`src/rtl/mem_data_port_pkg.sv`:
```
// Shared types for the memory-stage data port: opcodes, access-size encodings,
// port FSM states and the byte-mask type.
package mem_data_port_pkg;

   typedef enum logic [6:0] {
      op_lui   = 7'b0110111,
      op_auipc = 7'b0010111,
      op_jal   = 7'b1101111,
      op_jalr  = 7'b1100111,
      op_br    = 7'b1100011,
      op_load  = 7'b0000011,
      op_store = 7'b0100011,
      op_imm   = 7'b0010011,
      op_reg   = 7'b0110011,
      op_csr   = 7'b1110011
   } rv32i_opcode;

   localparam logic [2:0] F3_B  = 3'b000;
   localparam logic [2:0] F3_H  = 3'b001;
   localparam logic [2:0] F3_W  = 3'b010;
   localparam logic [2:0] F3_BU = 3'b100;
   localparam logic [2:0] F3_HU = 3'b101;

   typedef enum logic [1:0] {
      IDLE = 2'd0,
      BUSY = 2'd1,
      DONE = 2'd2
   } mem_state_t;

   typedef logic [3:0] mbe_t;

   function automatic logic is_mem_op(input rv32i_opcode op);
      return (op == op_load) || (op == op_store);
   endfunction

endpackage

```
`src/rtl/mem_data_port_store_align.sv`:
```
// Combinational size decode: byte mask, lane-replicated store data and
// alignment check for one load/store.
module store_align
   import mem_data_port_pkg::*;
(
   input  logic [2:0]  funct3,
   input  logic [1:0]  offset,
   input  logic [31:0] rs2_data,
   output mbe_t        mbe,
   output logic [31:0] wdata,
   output logic        misaligned
);

   // Reserved size encodings are flagged misaligned so they never reach the bus.
   always_comb begin
      mbe        = 4'b0000;
      wdata      = rs2_data;
      misaligned = 1'b0;
      case (funct3)
         F3_B, F3_BU: begin
            mbe   = 4'b0001 << offset;
            wdata = {4{rs2_data[7:0]}};
         end
         F3_H, F3_HU: begin
            mbe        = 4'b0011 << {offset[1], 1'b0};
            wdata      = {2{rs2_data[15:0]}};
            misaligned = offset[0];
         end
         F3_W: begin
            mbe        = 4'b1111;
            misaligned = (offset != 2'b00);
         end
         default: begin
            mbe        = 4'b0000;
            misaligned = 1'b1;
         end
      endcase
   end

endmodule

```
`src/rtl/mem_data_port.sv`:
```
// Memory-stage data-cache initiator: issues one word-aligned request per
// load/store, stalls until the response and holds the raw load word.
module mem_data_port
   import mem_data_port_pkg::*;
(
   input  logic        clk,
   input  logic        rst,
   input  logic        valid_i,
   input  rv32i_opcode opcode,
   input  logic [2:0]  funct3,
   input  logic [31:0] addr,
   input  logic [31:0] rs2_data,
   input  logic        advance_i,
   input  logic        flush_i,
   output logic        data_read,
   output logic        data_write,
   output logic [31:0] data_address,
   output logic [31:0] data_wdata,
   output logic [3:0]  data_mbe,
   input  logic        data_resp,
   input  logic [31:0] data_rdata,
   output logic        stall_o,
   output logic [31:0] rdata_o,
   output logic        misaligned_o
);

   mem_state_t  state;
   mem_state_t  state_next;
   logic        flush_seen;
   logic        mem_op;
   logic        mis;
   mbe_t        mbe;
   logic [31:0] wdata;
   logic        launch;
   logic        complete;

   store_align u_store_align (
      .funct3     (funct3),
      .offset     (addr[1:0]),
      .rs2_data   (rs2_data),
      .mbe        (mbe),
      .wdata      (wdata),
      .misaligned (mis)
   );

   assign mem_op = valid_i && is_mem_op(opcode) && !flush_i;

   // FSM state register
   always_ff @(posedge clk or posedge rst) begin
      if (rst) begin
         state <= IDLE;
      end else begin
         state <= state_next;
      end
   end

   // FSM next-state logic
   always_comb begin
      state_next = state;
      case (state)
         IDLE: begin
            if (launch) state_next = BUSY;
            else        state_next = IDLE;
         end
         BUSY: begin
            if (data_resp) state_next = (flush_seen || flush_i) ? IDLE : DONE;
            else           state_next = BUSY;
         end
         DONE: begin
            if (advance_i || flush_i) state_next = IDLE;
            else                      state_next = DONE;
         end
         default: state_next = IDLE;
      endcase
   end

   // FSM outputs: launch/complete strobes, stall and misalignment report
   always_comb begin
      launch       = (state == IDLE) && mem_op && !mis;
      complete     = (state == BUSY) && data_resp;
      stall_o      = (mem_op && !mis && (state != DONE)) || (state == BUSY);
      misaligned_o = mem_op && mis;
   end

   // A squash during BUSY cannot abort the bus cycle, so remember it until the response
   always_ff @(posedge clk or posedge rst) begin
      if (rst) begin
         flush_seen <= 1'b0;
      end else if ((state == BUSY) && !complete) begin
         flush_seen <= flush_seen || flush_i;
      end else begin
         flush_seen <= 1'b0;
      end
   end

   // Request registers: captured at launch, held until the response
   always_ff @(posedge clk or posedge rst) begin
      if (rst) begin
         data_read    <= 1'b0;
         data_write   <= 1'b0;
         data_address <= 32'h0000_0000;
         data_wdata   <= 32'h0000_0000;
         data_mbe     <= 4'b0000;
      end else if (launch) begin
         data_read    <= (opcode == op_load);
         data_write   <= (opcode == op_store);
         data_address <= {addr[31:2], 2'b00};
         data_wdata   <= wdata;
         data_mbe     <= mbe;
      end else if (complete) begin
         data_read    <= 1'b0;
         data_write   <= 1'b0;
      end
   end

   // Raw load word for MEM/WB; extension happens in writeback
   always_ff @(posedge clk or posedge rst) begin
      if (rst) begin
         rdata_o <= 32'h0000_0000;
      end else if (complete && data_read) begin
         rdata_o <= data_rdata;
      end
   end

endmodule

```
`config.mk`:
```
export PLATFORM = ihp-sg13g2
export DESIGN_NAME = mem_data_port
export DESIGN_NICKNAME = d
export VERILOG_FILES = /design/src/rtl/mem_data_port_pkg.sv /design/src/rtl/mem_data_port_store_align.sv /design/src/rtl/mem_data_port.sv
export SDC_FILE = /design/constraint.sdc
export NUM_CORES = 1
export LEC_CHECK = 0
export BUFFER_PORTS_ARGS = -buffer_cell sg13g2_buf_2
export CORE_MARGIN = 20
export CORE_UTILIZATION = 48
export CTS_CLUSTER_SIZE = 7
export DETAILED_ROUTE_END_ITERATION = 10
export PLACE_DENSITY = 0.86
export SLEW_MARGIN = 20
export SYNTH_ARGS = -nofsm -noshare
export SYNTH_HDL_FRONTEND = slang
export SYNTH_SLANG_ARGS = --single-unit
```
`constraint.sdc`:
```
create_clock -name clk -period 3 [get_ports clk]
set_input_delay 0.3 -clock clk [delete_from_list [all_inputs] [get_ports clk]]
set_output_delay 0.3 -clock clk [all_outputs]
set_load 0.05 [all_outputs]
```
==> results of run 1 <==
## sequential cells by signal, summed over array words and instances, names as in the netlist
name          count
data_read         1
flush_seen        1
data_mbe          4
rdata_o          32
data_write        1
data_address     30
data_wdata       32
state             2
## layout make-up
class                           instances  area, um^2
Sequential cell                       103        5050
Multi-Input combinational cell        193        2800
Clock buffer                           17         392
Timing Repair Buffer                  254        2230
Clock inverter                          9        49.0
Fill cell                             740        5630
Inverter                                2        10.9
Tie cell                                2        14.5
## per-layer routing
layer,track usage [%],up-vias,part of all wire (%),wire length [um]
Metal2,21.6,1524,54,10100
Metal5,0,-,0,0
Metal4,0.0957,0,0.87,163
Metal3,13.9,26,45,8520
Metal1,-,1721,-,-
## cell families (layout without fill, tap and decap cells)
logic type      after synthesis  count (layout)  synth area share (%)
flops                       103             103                  62.3
mux                         114             114                  25.5
compound gates               30              30                  3.41
buf+inv                      23             282                  3.09
simple gates                 49              49                  5.58
other cells                   1               2                0.0896
## synthesized netlist by cell type, drive strengths merged
library cell | count | area share (%)
a21o | 1 | 0.16
a21oi | 11 | 1.2
and3 | 1 | 0.16
buf | 21 | 3.0
dfrbpq | 103 | 62
inv | 2 | 0.13
mux2 | 114 | 26
nand2 | 9 | 0.81
nand2b | 2 | 0.22
nand3 | 2 | 0.22
nand3b | 2 | 0.31
nand4 | 1 | 0.13
nor2 | 7 | 0.63
nor2b | 15 | 1.7
nor3 | 3 | 0.34
nor4 | 3 | 0.54
o21ai | 18 | 2.0
or2 | 2 | 0.22
or3 | 2 | 0.31
tielo | 1 | 0.090
## report_power, final
part           internal, mW  switching, mW  total [mW]
Combinational        0.0972          0.139       0.236
Sequential             1.91         0.0137        1.92
Clock                 0.411          0.327       0.738
## path summary, 6_finish.rpt
path                                  start          endpoint  slack (ps)  cells after the start
setup / recovery                  opcode[6]           stall_o        1400                      7
max in group asynchronous               rst       rdata_o[21]        1920                      5
min in group asynchronous               rst    data_wdata[28]         350                      2
hold / removal                      flush_i          state[1]         110                      2
setup reg to reg                   state[1]    data_wdata[22]        1510                      5
hold reg to reg            data_address[13]  data_address[13]         320                      1
## layout by cell type, fill, tap and decap left out, types with 2 or more instances in the layout
master           count
sg13g2_nor3_1        3
sg13g2_buf_8        16
sg13g2_a21oi_1      11
sg13g2_buf_1        40
sg13g2_or3_1         2
sg13g2_nor2b_1      15
sg13g2_inv_1        11
sg13g2_nand2_1       9
sg13g2_tielo         2
sg13g2_nand3_1       2
sg13g2_o21ai_1      18
sg13g2_nand3b_1      2
sg13g2_buf_2       214
sg13g2_mux2_1      114
sg13g2_nand2b_1      2
sg13g2_or2_1         2
sg13g2_nor4_1        2
sg13g2_dfrbpq_1    103
sg13g2_nor2_1        7
==> out/results.txt, run 1 <==
Via count of the first global-routing pass: 3619. The worst setup timing slack at the placement stage came out at 1070 ps. The final cell count without fillers came out at 580. TritonCTS built the clock tree. STA classifies the critical path endpoint as an output port. Detailed placement finished with a half-perimeter wire length of 15800 um. Between clock sinks in the finished design, the worst skew comes to 2.76 ps. The mapped netlist covers 8100 um^2. The worst hold margin was 106 ps; the headroom to the max-slew limit was 77.8%.

The arrival time of data at the critical path endpoint was 1300 ps; the number of synthesized register bits was 103. For the number of hold violations in the final report, the log shows 0. Summing all non-filler instances in the final layout gives an area of 10500 um^2. The top-level I/O count came out at 216. The first detailed-routing pass took 4 iterations. The run gives 179 as the initial detailed-routing violation count. The logs give 0 for the initial antenna violation count and 0.624 GHz for the peak clock frequency supported by timing. The post-detailed-route via-to-cell ratio was 5.64; the post-route clock period utilization was 53.4%. After clock tree synthesis, the flow added hold-fix buffers numbering 0. The number of library cell types mapped by synthesis was 23.

Overall routing resource usage: 8.68%. The final-layout setup total negative slack is 0 ps. In this run the worst path has a maximum fanout of 8. The run gives 28900 um^2 as the full die area. The minimum clock period after layout was 1600 ps; the share of cells above drive strength 1 was 40.0%.

The clock drives 103 sinks. Dividing the detail-routed wire length by the instance count gives 32.3 um. The classification of the worst setup path was in -> out. The max-fanout violation count came out at 1. The analysis attributes to cell leakage a power of 433 nW. The pin count of the biggest net entering global routing is 17.

Post-cts sizing count: 0. The first global-routing pass estimated 27500 um of wire. Max-cap violations in this run came to 0. The standard-cell row count was 33.

For the post-layout total power, the log shows 2.89 mW. The tools report the placed cell count as 554. Measured on the finished design, the core utilization comes to 65.2%. The post-detailed-route DRC marker count was 0; the chip height was 170 um.

Sequential elements use 62.3% of the synthesized area. For the post-synthesis instance total, the log shows 320. The logs give 1 for the total of warnings raised by yosys and 0 for the number of antenna-violating nets in the routed design. Relative area change from synthesis to final layout: 30.1%. The cell with the biggest individual delay on the critical path was sg13g2_nand4_1. Traced cell by cell, the critical path runs through buf_2, nor4_1, nand4_1, buf_1, o21ai_1, a21o_1, buf_2. On the worst path, the slowest cell contributes a delay of 220 ps.

Once placement finished, the instance area stood at 10100 um^2. The checks that failed: max-fanout violations. The logs give 0 for the count of buffers added by post-CTS timing repair for setup and 3271 for the number of vias after detailed routing. In this design, the critical path's most frequently occurring cell is sg13g2_buf_2.

For this run the aggregate overflow at the end of global routing stands at 0. Number of setup violations in the final report: 0. The core region is 16200 um^2. Setup repair after global routing left no endpoint under its margin. The run gives 18800 um as the wire length after detailed routing.

The tools report the cell at the root of the clock tree as sg13g2_buf_4. For the number of buffers added by the clock tree synthesis step, the log shows 17. Once routing completed, OpenROAD measured the worst setup slack at 1400 ps. The number of antenna diodes in the final layout is 0.

Clock-pin slew was measured on the worst setup and hold paths at 40 ps. The final count of pins violating max slew is 0, and the die extent in x is 170 um. The worst setup path is launched from a primary input. The number of buffers on the longest clock path is 2. CTS built an H-tree with a depth of 4.

The flow inserted 0 tap cells. At the pin with the least slew margin, the transition time is 557 ps. The worst IR drop on VDD came out at 3290 uV. The initial utilization of the core area, before any placement, comes to 50.1%.

The critical path contains buffers and inverters numbering 3 combined. The flow ran to the end, but the final reports show violations. Clock latency on the worst-skew pair, taken at its later pin, is 330 ps. Among cell families on the critical path, the largest total delay comes from buffers and inverters. For the worst setup path, the data required time is 2700 ps.

Input and output buffers added on the ports amount to 213. For the final RePlAce weighted congestion, the log shows 0.589. Mean area per synthesized cell: 25.3 um^2. At the end of the flow, the number of nets in the layout was 685. The path class of the tightest hold or removal check is in -> reg. Power spread over the standard cell area amounts to 275 nW/um^2.
(Power assumes the default switching activity.)
==> run 2: changes to the inputs <==
--- a/config.mk
+++ b/config.mk
@@ -7,10 +7,10 @@
 export LEC_CHECK = 0
 export BUFFER_PORTS_ARGS = -buffer_cell sg13g2_buf_2
 export CORE_MARGIN = 20
-export CORE_UTILIZATION = 48
+export CORE_UTILIZATION = 44
 export CTS_CLUSTER_SIZE = 7
 export DETAILED_ROUTE_END_ITERATION = 10
-export PLACE_DENSITY = 0.86
+export PLACE_DENSITY = 0.83
 export SLEW_MARGIN = 20
 export SYNTH_ARGS = -nofsm -noshare
 export SYNTH_HDL_FRONTEND = slang
==> constraint.sdc (replaced) <==
create_clock -name clk -period 1.4 [get_ports clk]
set_input_delay 0.14 -clock clk [delete_from_list [all_inputs] [get_ports clk]]
set_output_delay 0.14 -clock clk [all_outputs]
set_load 0.05 [all_outputs]
==> run 2 against run 1 <==
Effect of this change:
- the run still ends with max-fanout violations unresolved
- clock power up 120%
- flip-flop and latch count unchanged
- largest power group unchanged
- non-clock buffer count up 75
- critical endpoint is now rdata_o[26]
- count of clock-buffer cells in the layout unchanged
- first-iteration DRC count down 11%
- die area up 6.9%
- utilization up 1.0 points
- routed wire length up 15%
- highest routed layer unchanged
==> out/results.txt, run 2 (synthesis results as in run 1) <==
The run finished, with violations left. The checks that failed: max-fanout violations. Leaving out fill and tap cells, the most frequent cell in the layout is sg13g2_buf_2. Chip height: 176 um (+3.4%). The tools report the required time reported for the critical path endpoint as 1620 ps (-1080 ps). The via count of the first global-routing pass came out at 3913 (+8.1%).

Timing would allow up to 0.798 GHz. Number of sinks on the clock net: 103 (unchanged). The placed cell count was 560 (+1.1%). The total power divided by cell area is 536 nW/um^2 (+95%). The arrival time of data at the critical path endpoint came out at 1470 ps (+170 ps). For the number of setup violations in the final report, the log shows 0 (unchanged).

The minimum clock period after layout came out at 1250 ps. The wire length of the first global-routing pass is 30900 um (+13%), and the maximum single-stage delay on the critical path is 260 ps (+40 ps). The tools report the insertion delay of the later-clocked pin in the worst-skew pair as 330 ps (about the same).

The headroom to the max-slew limit is 90.8% (+13 points). The tools report the overflow left after global routing as 0 (unchanged). Critical path startpoint category: a flip-flop. The number of I/O port buffers was 213 (unchanged). The initial detailed-routing violation count was 160 (-11%). The logs give 66.2% (+1.0 points) for the core occupancy in the finished layout and 4.62 ps (+1.86 ps) for the worst clock skew on the final layout. The kind of end point of the critical path is a flip-flop. The routed length per instance was 32.9 um (+1.7%); the wire length on Metal4 was 493 um (+200%). The worst-path maximum fanout was 8 (unchanged); the final cell count without fillers was 655 (+13%). The full die area is 30900 um^2 (+6.9%). The area growth from synthesis to layout is 46.4%. The tools report the cell at the root of the clock tree as sg13g2_buf_4.

The class of the worst hold path is in -> reg. TritonCTS built the clock tree. The die extent in x came out at 176 um (+3.4%). Setup repair after global routing left no endpoint under its margin. The number of buffers added by the clock tree synthesis step was 17 (unchanged); the initial core utilization was 45.2% (-4.9 points). Worst IR drop on VDD: 4230 uV (+29%). The Metal3 wirelength from detailed routing is 8270 um (-2.9%), and the post-CTS clock slew at the launch and capture registers of the worst setup and hold paths is 40 ps (about the same). The tools report the leakage power summed over all cells as 489 nW (+13%).

The share of cells above drive strength 1 works out to 37.9% (-2.1 points). Number of hold violations in the final report: 0 (unchanged). For the footprint of the flip-flops and latches, the log shows 5050 um^2 (unchanged). Number of detailed-routing iterations run before antenna repair: 4 (unchanged). By startpoint and endpoint, the worst setup path is classified as reg -> reg. The H-tree level count is 4 (unchanged), and the final RePlAce weighted congestion is 0.621 (+5.4%). The wire length on Metal2 came out at 12800 um (+27%). The transition time at the pin with the least slew margin was 231 ps (-326 ps). The run gives 216 (unchanged) as the top-level I/O count. The total core area is 17900 um^2 (+11%), and the final-layout setup total negative slack is 0 ps (unchanged). In the layout the commonest cells are sg13g2_buf_2 (220), sg13g2_mux2_1 (114), sg13g2_dfrbpq_1 (103), sg13g2_dlygate4sd3_1 (69), sg13g2_buf_1 (31).

Category of cells accounting for the largest share of critical-path delay: simple AND/OR/NAND/NOR gates. Cell with the biggest individual delay on the critical path: sg13g2_and3_1. The standard-cell row count is 35 (+6.1%). The run gives 2800 um^2 (unchanged) as the area occupied by multi-input gates. The logs give 0 (unchanged) for the post-detailed-route DRC marker count and 0 (unchanged) for the number of tapcells.

For the initial antenna violation count, the log shows 0 (unchanged). The number of antenna-violating nets in the routed design was 0 (unchanged); the max-fanout violation count was 1 (unchanged). The overall routing resource usage was 9.22% (+0.54 points); the number of vias after detailed routing was 3731 (+14%). The post-layout total power is 6.35 mW (+120%), and the final net count is 760 (+11%). The post-detailed-route via-to-cell ratio works out to 5.70 (+1.0%). The critical path goes through nor2b_1, and3_1, buf_1, mux2_1. The number of buffers on the longest clock path was 2 (unchanged). Number of diodes added for antenna fixing: 0 (unchanged). The largest registers in the layout are data_wdata: 32 flops, rdata_o: 32 flops, data_address: 30 flops. The run gives 21500 um (+15%) as the wire length after detailed routing.

The worst path buffer plus inverter count was 1 (-2). The run gives 0 (unchanged) as the reported max-cap violation count. The post-route clock period utilization was 89.5%; the HPWL reported at the end of detailed placement was 15500 um (-2.0%). Final count of pins violating max slew: 0 (unchanged). The pin count of the biggest net entering global routing came out at 17 (unchanged).

The number of fillers in the final layout came out at 796 (+7.6%). The count of buffers added by post-CTS timing repair for setup was 0 (unchanged).
-- run 2: changes by cell type in the layout (fill, tap and decap cells not counted), sizes merged --
| cell | previous run | this run |
|---|---|---|
| buf | 271 | 277 |
| dlygate4sd3 | 0 | 69 |
-- run 2: timing repair --
action | 4_1_cts | 5_1_grt
hold endpoints to repair | 64 | 4
hold buffers | 65 | 4
endpoints found under the setup margin | 0 | 0
gates resized for setup | 0 | 0
-- run 2: final cells by class --
cell class              count  share of cell area, %
multi-input cells         193                   23.6
repair buffers            329                   29.9
clock inverters             9                  0.413
flip-flops and latches    103                   42.5
tie cells                   2                  0.122
clock buffers              17                   3.30
inverters                   2                  0.107
-- run 2: worst paths after layout --
kind | from | to | slack [ps] | cells after the start
setup / recovery | state[0] | rdata_o[26] | 150 | 4
hold / removal | rs2_data[1] | data_wdata[1] | 20 | 2
setup reg to reg | state[0] | rdata_o[26] | 150 | 4
hold reg to reg | data_wdata[21] | data_wdata[21] | 320 | 1
max in group asynchronous | rst | data_wdata[13] | 860 | 4
min in group asynchronous | rst | rdata_o[1] | 80 | 2
-- run 2: where the power goes --
group | internal [mW] | switching, mW
Clock | 0.882 | 0.716
Combinational | 0.314 | 0.328
Sequential | 4.08 | 0.0298
-- run 2: through the flow --
step / setup slack [ps] / hold WS, ps / instance area [um^2]
3_5_place_dp: 30.1 / 277 / 10300
6_report: 147 / 24.3 / 11900
2_1_floorplan: 151 / 196 / 8110
5_1_grt: 54.6 / 2.96 / 11900
3_3_place_gp: 65.5 / 276 / 10300
4_1_cts: 141 / 1.87 / 11800
-- run 2: per-layer routing --
layer / GRT usage, % / part of all wire, % / vias to the layer above
Metal5: 0 / 0 / -
Metal4: 0.0589 / 2.3 / 0
Metal3: 12.7 / 38 / 88
Metal1: - / - / 1877
Metal2: 25.8 / 59 / 1766
==> run 3: changes to the inputs <==
--- a/config.mk
+++ b/config.mk
@@ -5,13 +5,13 @@
 export SDC_FILE = /design/constraint.sdc
 export NUM_CORES = 1
 export LEC_CHECK = 0
+export ABC_AREA = 1
 export BUFFER_PORTS_ARGS = -buffer_cell sg13g2_buf_2
 export CORE_MARGIN = 20
 export CORE_UTILIZATION = 44
 export CTS_CLUSTER_SIZE = 7
 export DETAILED_ROUTE_END_ITERATION = 10
 export PLACE_DENSITY = 0.83
-export SLEW_MARGIN = 20
 export SYNTH_ARGS = -nofsm -noshare
 export SYNTH_HDL_FRONTEND = slang
 export SYNTH_SLANG_ARGS = --single-unit
==> run 3 against run 2 <==
Effect of this change:
- worst setup slack gained 110 ps
- first-iteration DRC count grew 81%
- via count grew 20%
- clock skew grew 4.2 ps
- routed wire length grew 11%
- non-clock buffer count grew 11
- sequential power is essentially flat
- critical path type unchanged
- flip-flop and latch count is the same
- the run still ends with max-fanout violations unresolved
==> out/results.txt, run 3 <==
Post-synthesis instance total: 483 (+51%). The worst register-to-register path ends at rdata_o[4]. TritonCTS built the clock tree.

The class of the worst hold path is in -> reg. The number of diodes added for antenna fixing was 0 (unchanged); the top-level I/O count was 216 (unchanged). The tools report the count of buffers added by post-CTS timing repair for setup as 0 (unchanged). Number of buffers on the longest clock path: 2 (unchanged). The number of detailed-routing iterations run before antenna repair is 5 (+1). The number of buffers added by the clock tree synthesis step came out at 17 (unchanged). The area growth from synthesis to layout is 43.0%. The tools report the total core area as 18200 um^2 (+1.8%). The tools report the total of warnings raised by yosys as 1 (unchanged).

The standard-cell row count is 35 (unchanged), and the required time reported for the critical path endpoint is 1610 ps (about the same). For the pin count of the biggest net entering global routing, the log shows 17 (unchanged). sg13g2_dfrbpq_1 takes more of the synthesized area than any other cell.

Traced cell by cell, the critical path runs through inv_1, nor2_1, inv_1, nor2_2, nand2_2, buf_1, mux2_1. The worst clock skew on the final layout was 8.84 ps (+4.22 ps). Insertion delay of the later-clocked pin in the worst-skew pair: 340 ps (about the same). The XOR/XNOR share of the synthesized area came out at 0% (unchanged). Post-detailed-route via-to-cell ratio: 5.45 (-4.4%). The tools report the hold path endpoint as rdata_o[4].

The tools report the overflow left after global routing as 0 (unchanged). The slowest stage of the critical path belongs to the cell sg13g2_buf_1. The worst setup timing slack at the placement stage is 124 ps (+94.1 ps).

The wire length on Metal4 was 1070 um (+120%); the number of setup violations in the final report was 0 (unchanged). For the overall routing resource usage, the log shows 9.89% (+0.67 points). Initial core utilization: 46.2% (+0.97 points). The final critical-path setup slack is 255 ps (+108 ps). The chip height is 178 um (+1.5%). Wire length after detailed routing: 24000 um (+11%). The wire length on Metal2 is 13500 um (+5.7%).

The leakage power summed over all cells is 490 nW (+0.13%), and the number of library cell types mapped by synthesis is 21 (-8.7%). The worst hold path depth was 2 (unchanged); the synthesized area was 8420 um^2 (+4.0%). The number of sinks on the clock net came out at 103 (unchanged). The post-route clock period utilization works out to 81.8% (-7.7 points). The run gives 34400 um (+11%) as the wire length of the first global-routing pass.

The worst IR drop on VDD is 5520 uV (+30%). The library cell used most frequently in the layout, excluding fill and tap cells, is sg13g2_nand2_1. The area fraction in compound gates after synthesis was 2.26% (-1.1 points). Classification of the worst setup path: reg -> reg. The tools report the post-cts sizing count as 0 (unchanged). Share of the yosys chip area belonging to registers: 59.9% (-2.4 points). The total power divided by cell area is 528 nW/um^2 (-1.5%), and the HPWL reported at the end of detailed placement is 17400 um (+12%).

Post-layout total power: 6.35 mW (about the same). The final-layout setup total negative slack came out at 0 ps (unchanged). The cell that appears most often on the critical path is sg13g2_inv_1.

The maximum single-stage delay on the critical path is 220 ps (-40 ps). Routed length per instance: 29.1 um (-12%). The worst hold path startpoint was data_rdata[4]. In the synthesized netlist, the cells that appear most often are sg13g2_nand2_1 (225), sg13g2_dfrbpq_1 (103), sg13g2_mux2_1 (32). Proportion of netlist area held by the largest area contributor: 59.9% (-2.4 points).

The worst flop-to-flop path startpoint was state[0]. The full die area was 31800 um^2 (+3.1%); the via count of the first global-routing pass was 4587 (+17%). The flow ran to the end, but the final reports show violations. For the headroom to the max-slew limit, the log shows 88.5% (-2.2 points). The number of cell instances on the worst register-to-register path is 7 (+3), and the reported max-cap violation count is 0 (unchanged). Ranked by total cell area, the synthesized netlist is headed by sg13g2_dfrbpq_1 (60%), sg13g2_nand2_1 (19%), sg13g2_mux2_1 (6.9%).

The final count of pins violating max slew is 0 (unchanged), and the register-to-register setup slack is 250 ps (+110 ps). The minimum clock period after layout is 1150 ps (-108 ps), and the post-detailed-route DRC marker count is 0 (unchanged). The largest registers in the layout are data_wdata: 32 flops, rdata_o: 32 flops, data_address: 30 flops. For the arrival time of data at the critical path endpoint, the log shows 1360 ps (-110 ps). The critical path startpoint category is a flip-flop. The max-fanout violation count is 1 (unchanged), and the number of vias after detailed routing is 4487 (+20%). The logs give 0.873 GHz (+9.4%) for the peak clock frequency supported by timing and 0 (unchanged) for the number of hold violations in the final report.

The share of cells above drive strength 1 works out to 30.0% (-7.9 points). The most common cell in the synthesized netlist is sg13g2_nand2_1. The final reports fail on max-fanout violations.

Setup repair after global routing left no endpoint under its margin. In the layout the commonest cells are sg13g2_nand2_1 (225), sg13g2_buf_2 (221), sg13g2_dfrbpq_1 (103), sg13g2_dlygate4sd3_1 (71), sg13g2_buf_1 (48). The worst-path maximum fanout came out at 8 (unchanged). The number of tapcells was 0 (unchanged). By area, the combinational part of the netlist is dominated by simple AND/OR/NAND/NOR gates. The die extent in x was 178 um (+1.5%). The transition time at the pin with the least slew margin is 287 ps (+56.2 ps), and the initial antenna violation count is 0 (unchanged).

The run gives 0.531% (+0.47 points) as the Metal4 capacity usage during global routing. The number of fillers in the final layout was 850 (+6.8%); the final RePlAce weighted congestion was 0.574 (-7.5%). The initial detailed-routing violation count is 289 (+81%), and the proportion of synthesized area in mux cells is 6.90% (-19 points).

Busiest layer in global routing: Metal2. The number of antenna-violating nets in the routed design was 0 (unchanged); the count of hold buffers inserted by post-cts repair was 67 (+3.1%). For the Metal2 layer usage reported by global route, the log shows 27.1% (+1.3 points). STA classifies the critical path endpoint as a flip-flop.

The Metal3 wirelength from detailed routing is 9390 um (+13%), and the number of synthesized register bits is 103 (unchanged). The mean area per synthesized cell was 17.4 um^2 (-31%); the H-tree level count was 4 (unchanged). Most common flop cell mapped by yosys: sg13g2_dfrbpq_1. The Metal3 usage in global routing was 13.6% (+0.97 points).

The number of I/O port buffers is 213 (unchanged). The post-CTS clock slew at the launch and capture registers of the worst setup and hold paths works out to 40 ps (about the same). The post-synthesis share of cell area spent on and, or, nand and nor gates works out to 25.6% (+20 points). The cell at the root of the clock tree was sg13g2_buf_4.

The tools report the final net count as 929 (+22%).
run 3: cell count changes after synthesis, moves of 3 or more:
cell             change
sg13g2_nand2_2       +3
sg13g2_buf_4         +6
sg13g2_inv_1        +15
sg13g2_nand3_1      +12
sg13g2_nor2_2        +3
sg13g2_nand2b_1     +17
sg13g2_a21oi_1       -9
sg13g2_buf_1         -7
sg13g2_nand2_1     +216
sg13g2_buf_2         +5
sg13g2_mux2_1       -82
sg13g2_nor2b_1       -9
run 3: through the flow:
step	hold slack (ps)	cell area (um^2)	utilization, %	std cells
after CTS	1.11	12000	65.7	820
after detailed placement	283	10400	57.3	727
final	22.9	12000	66.1	824
after global routing	2.55	12000	66.1	824
after global placement	281	10400	57.3	727
after floorplan	237	8430	-	484
run 3: cell type report:
class / count / area, um^2 / area share, %
sequential: 103 / 5050 / 41.9
timing repair buffer: 340 / 3510 / 29.2
clock buffer: 17 / 392 / 3.26
clock inverter: 9 / 49.0 / 0.407
inverter: 18 / 102 / 0.844
tie: 2 / 14.5 / 0.121
multi-input combinational: 335 / 2920 / 24.3
run 3: worst max-delay path, delay by kind of cell (launching register included):
family | cells | cell delay (ps)
buf+inv | 3 | 330
flops | 1 | 200
mux | 1 | 190
simple gates | 3 | 300
run 3: where the power goes:
part / internal, mW / switching [mW]
clock network: 0.882 / 0.744
logic: 0.292 / 0.332
registers: 4.08 / 0.0272
run 3: worst max path at each step:
| stage | depth (start not counted) | slack (ps) | end | from |
|---|---|---|---|---|
| 6_report | 7 | 250 | rdata_o[4] | state[0] |
| 5_1_grt | 7 | 140 | rdata_o[7] | state[0] |
| 4_1_cts | 7 | 250 | rdata_o[6] | state[0] |
| 3_5_place_dp | 9 | 120 | data_address[22] | addr[0] |
| 3_3_place_gp | 9 | 150 | data_address[28] | funct3[0] |
| 2_1_floorplan | 1 | 150 | data_address[10] | rst |
run 3: kinds of logic (layout without fill, tap and decap cells):
kind of cell | Yosys count | count (layout)
AND/OR/NAND/NOR | 282 | 282
buffers and inverters | 44 | 384
multiplexers | 32 | 32
other | 1 | 2
flip-flops | 103 | 103
AO/OA/AOI/OAI | 21 | 21
run 3: layer usage:
| layer | vias to the layer above | part of all wire, % |
|---|---|---|
| Metal1 | 2267 | - |
| Metal2 | 2079 | 56 |
| Metal3 | 139 | 39 |
| Metal4 | 2 | 4.4 |
| Metal5 | - | 0.017 |
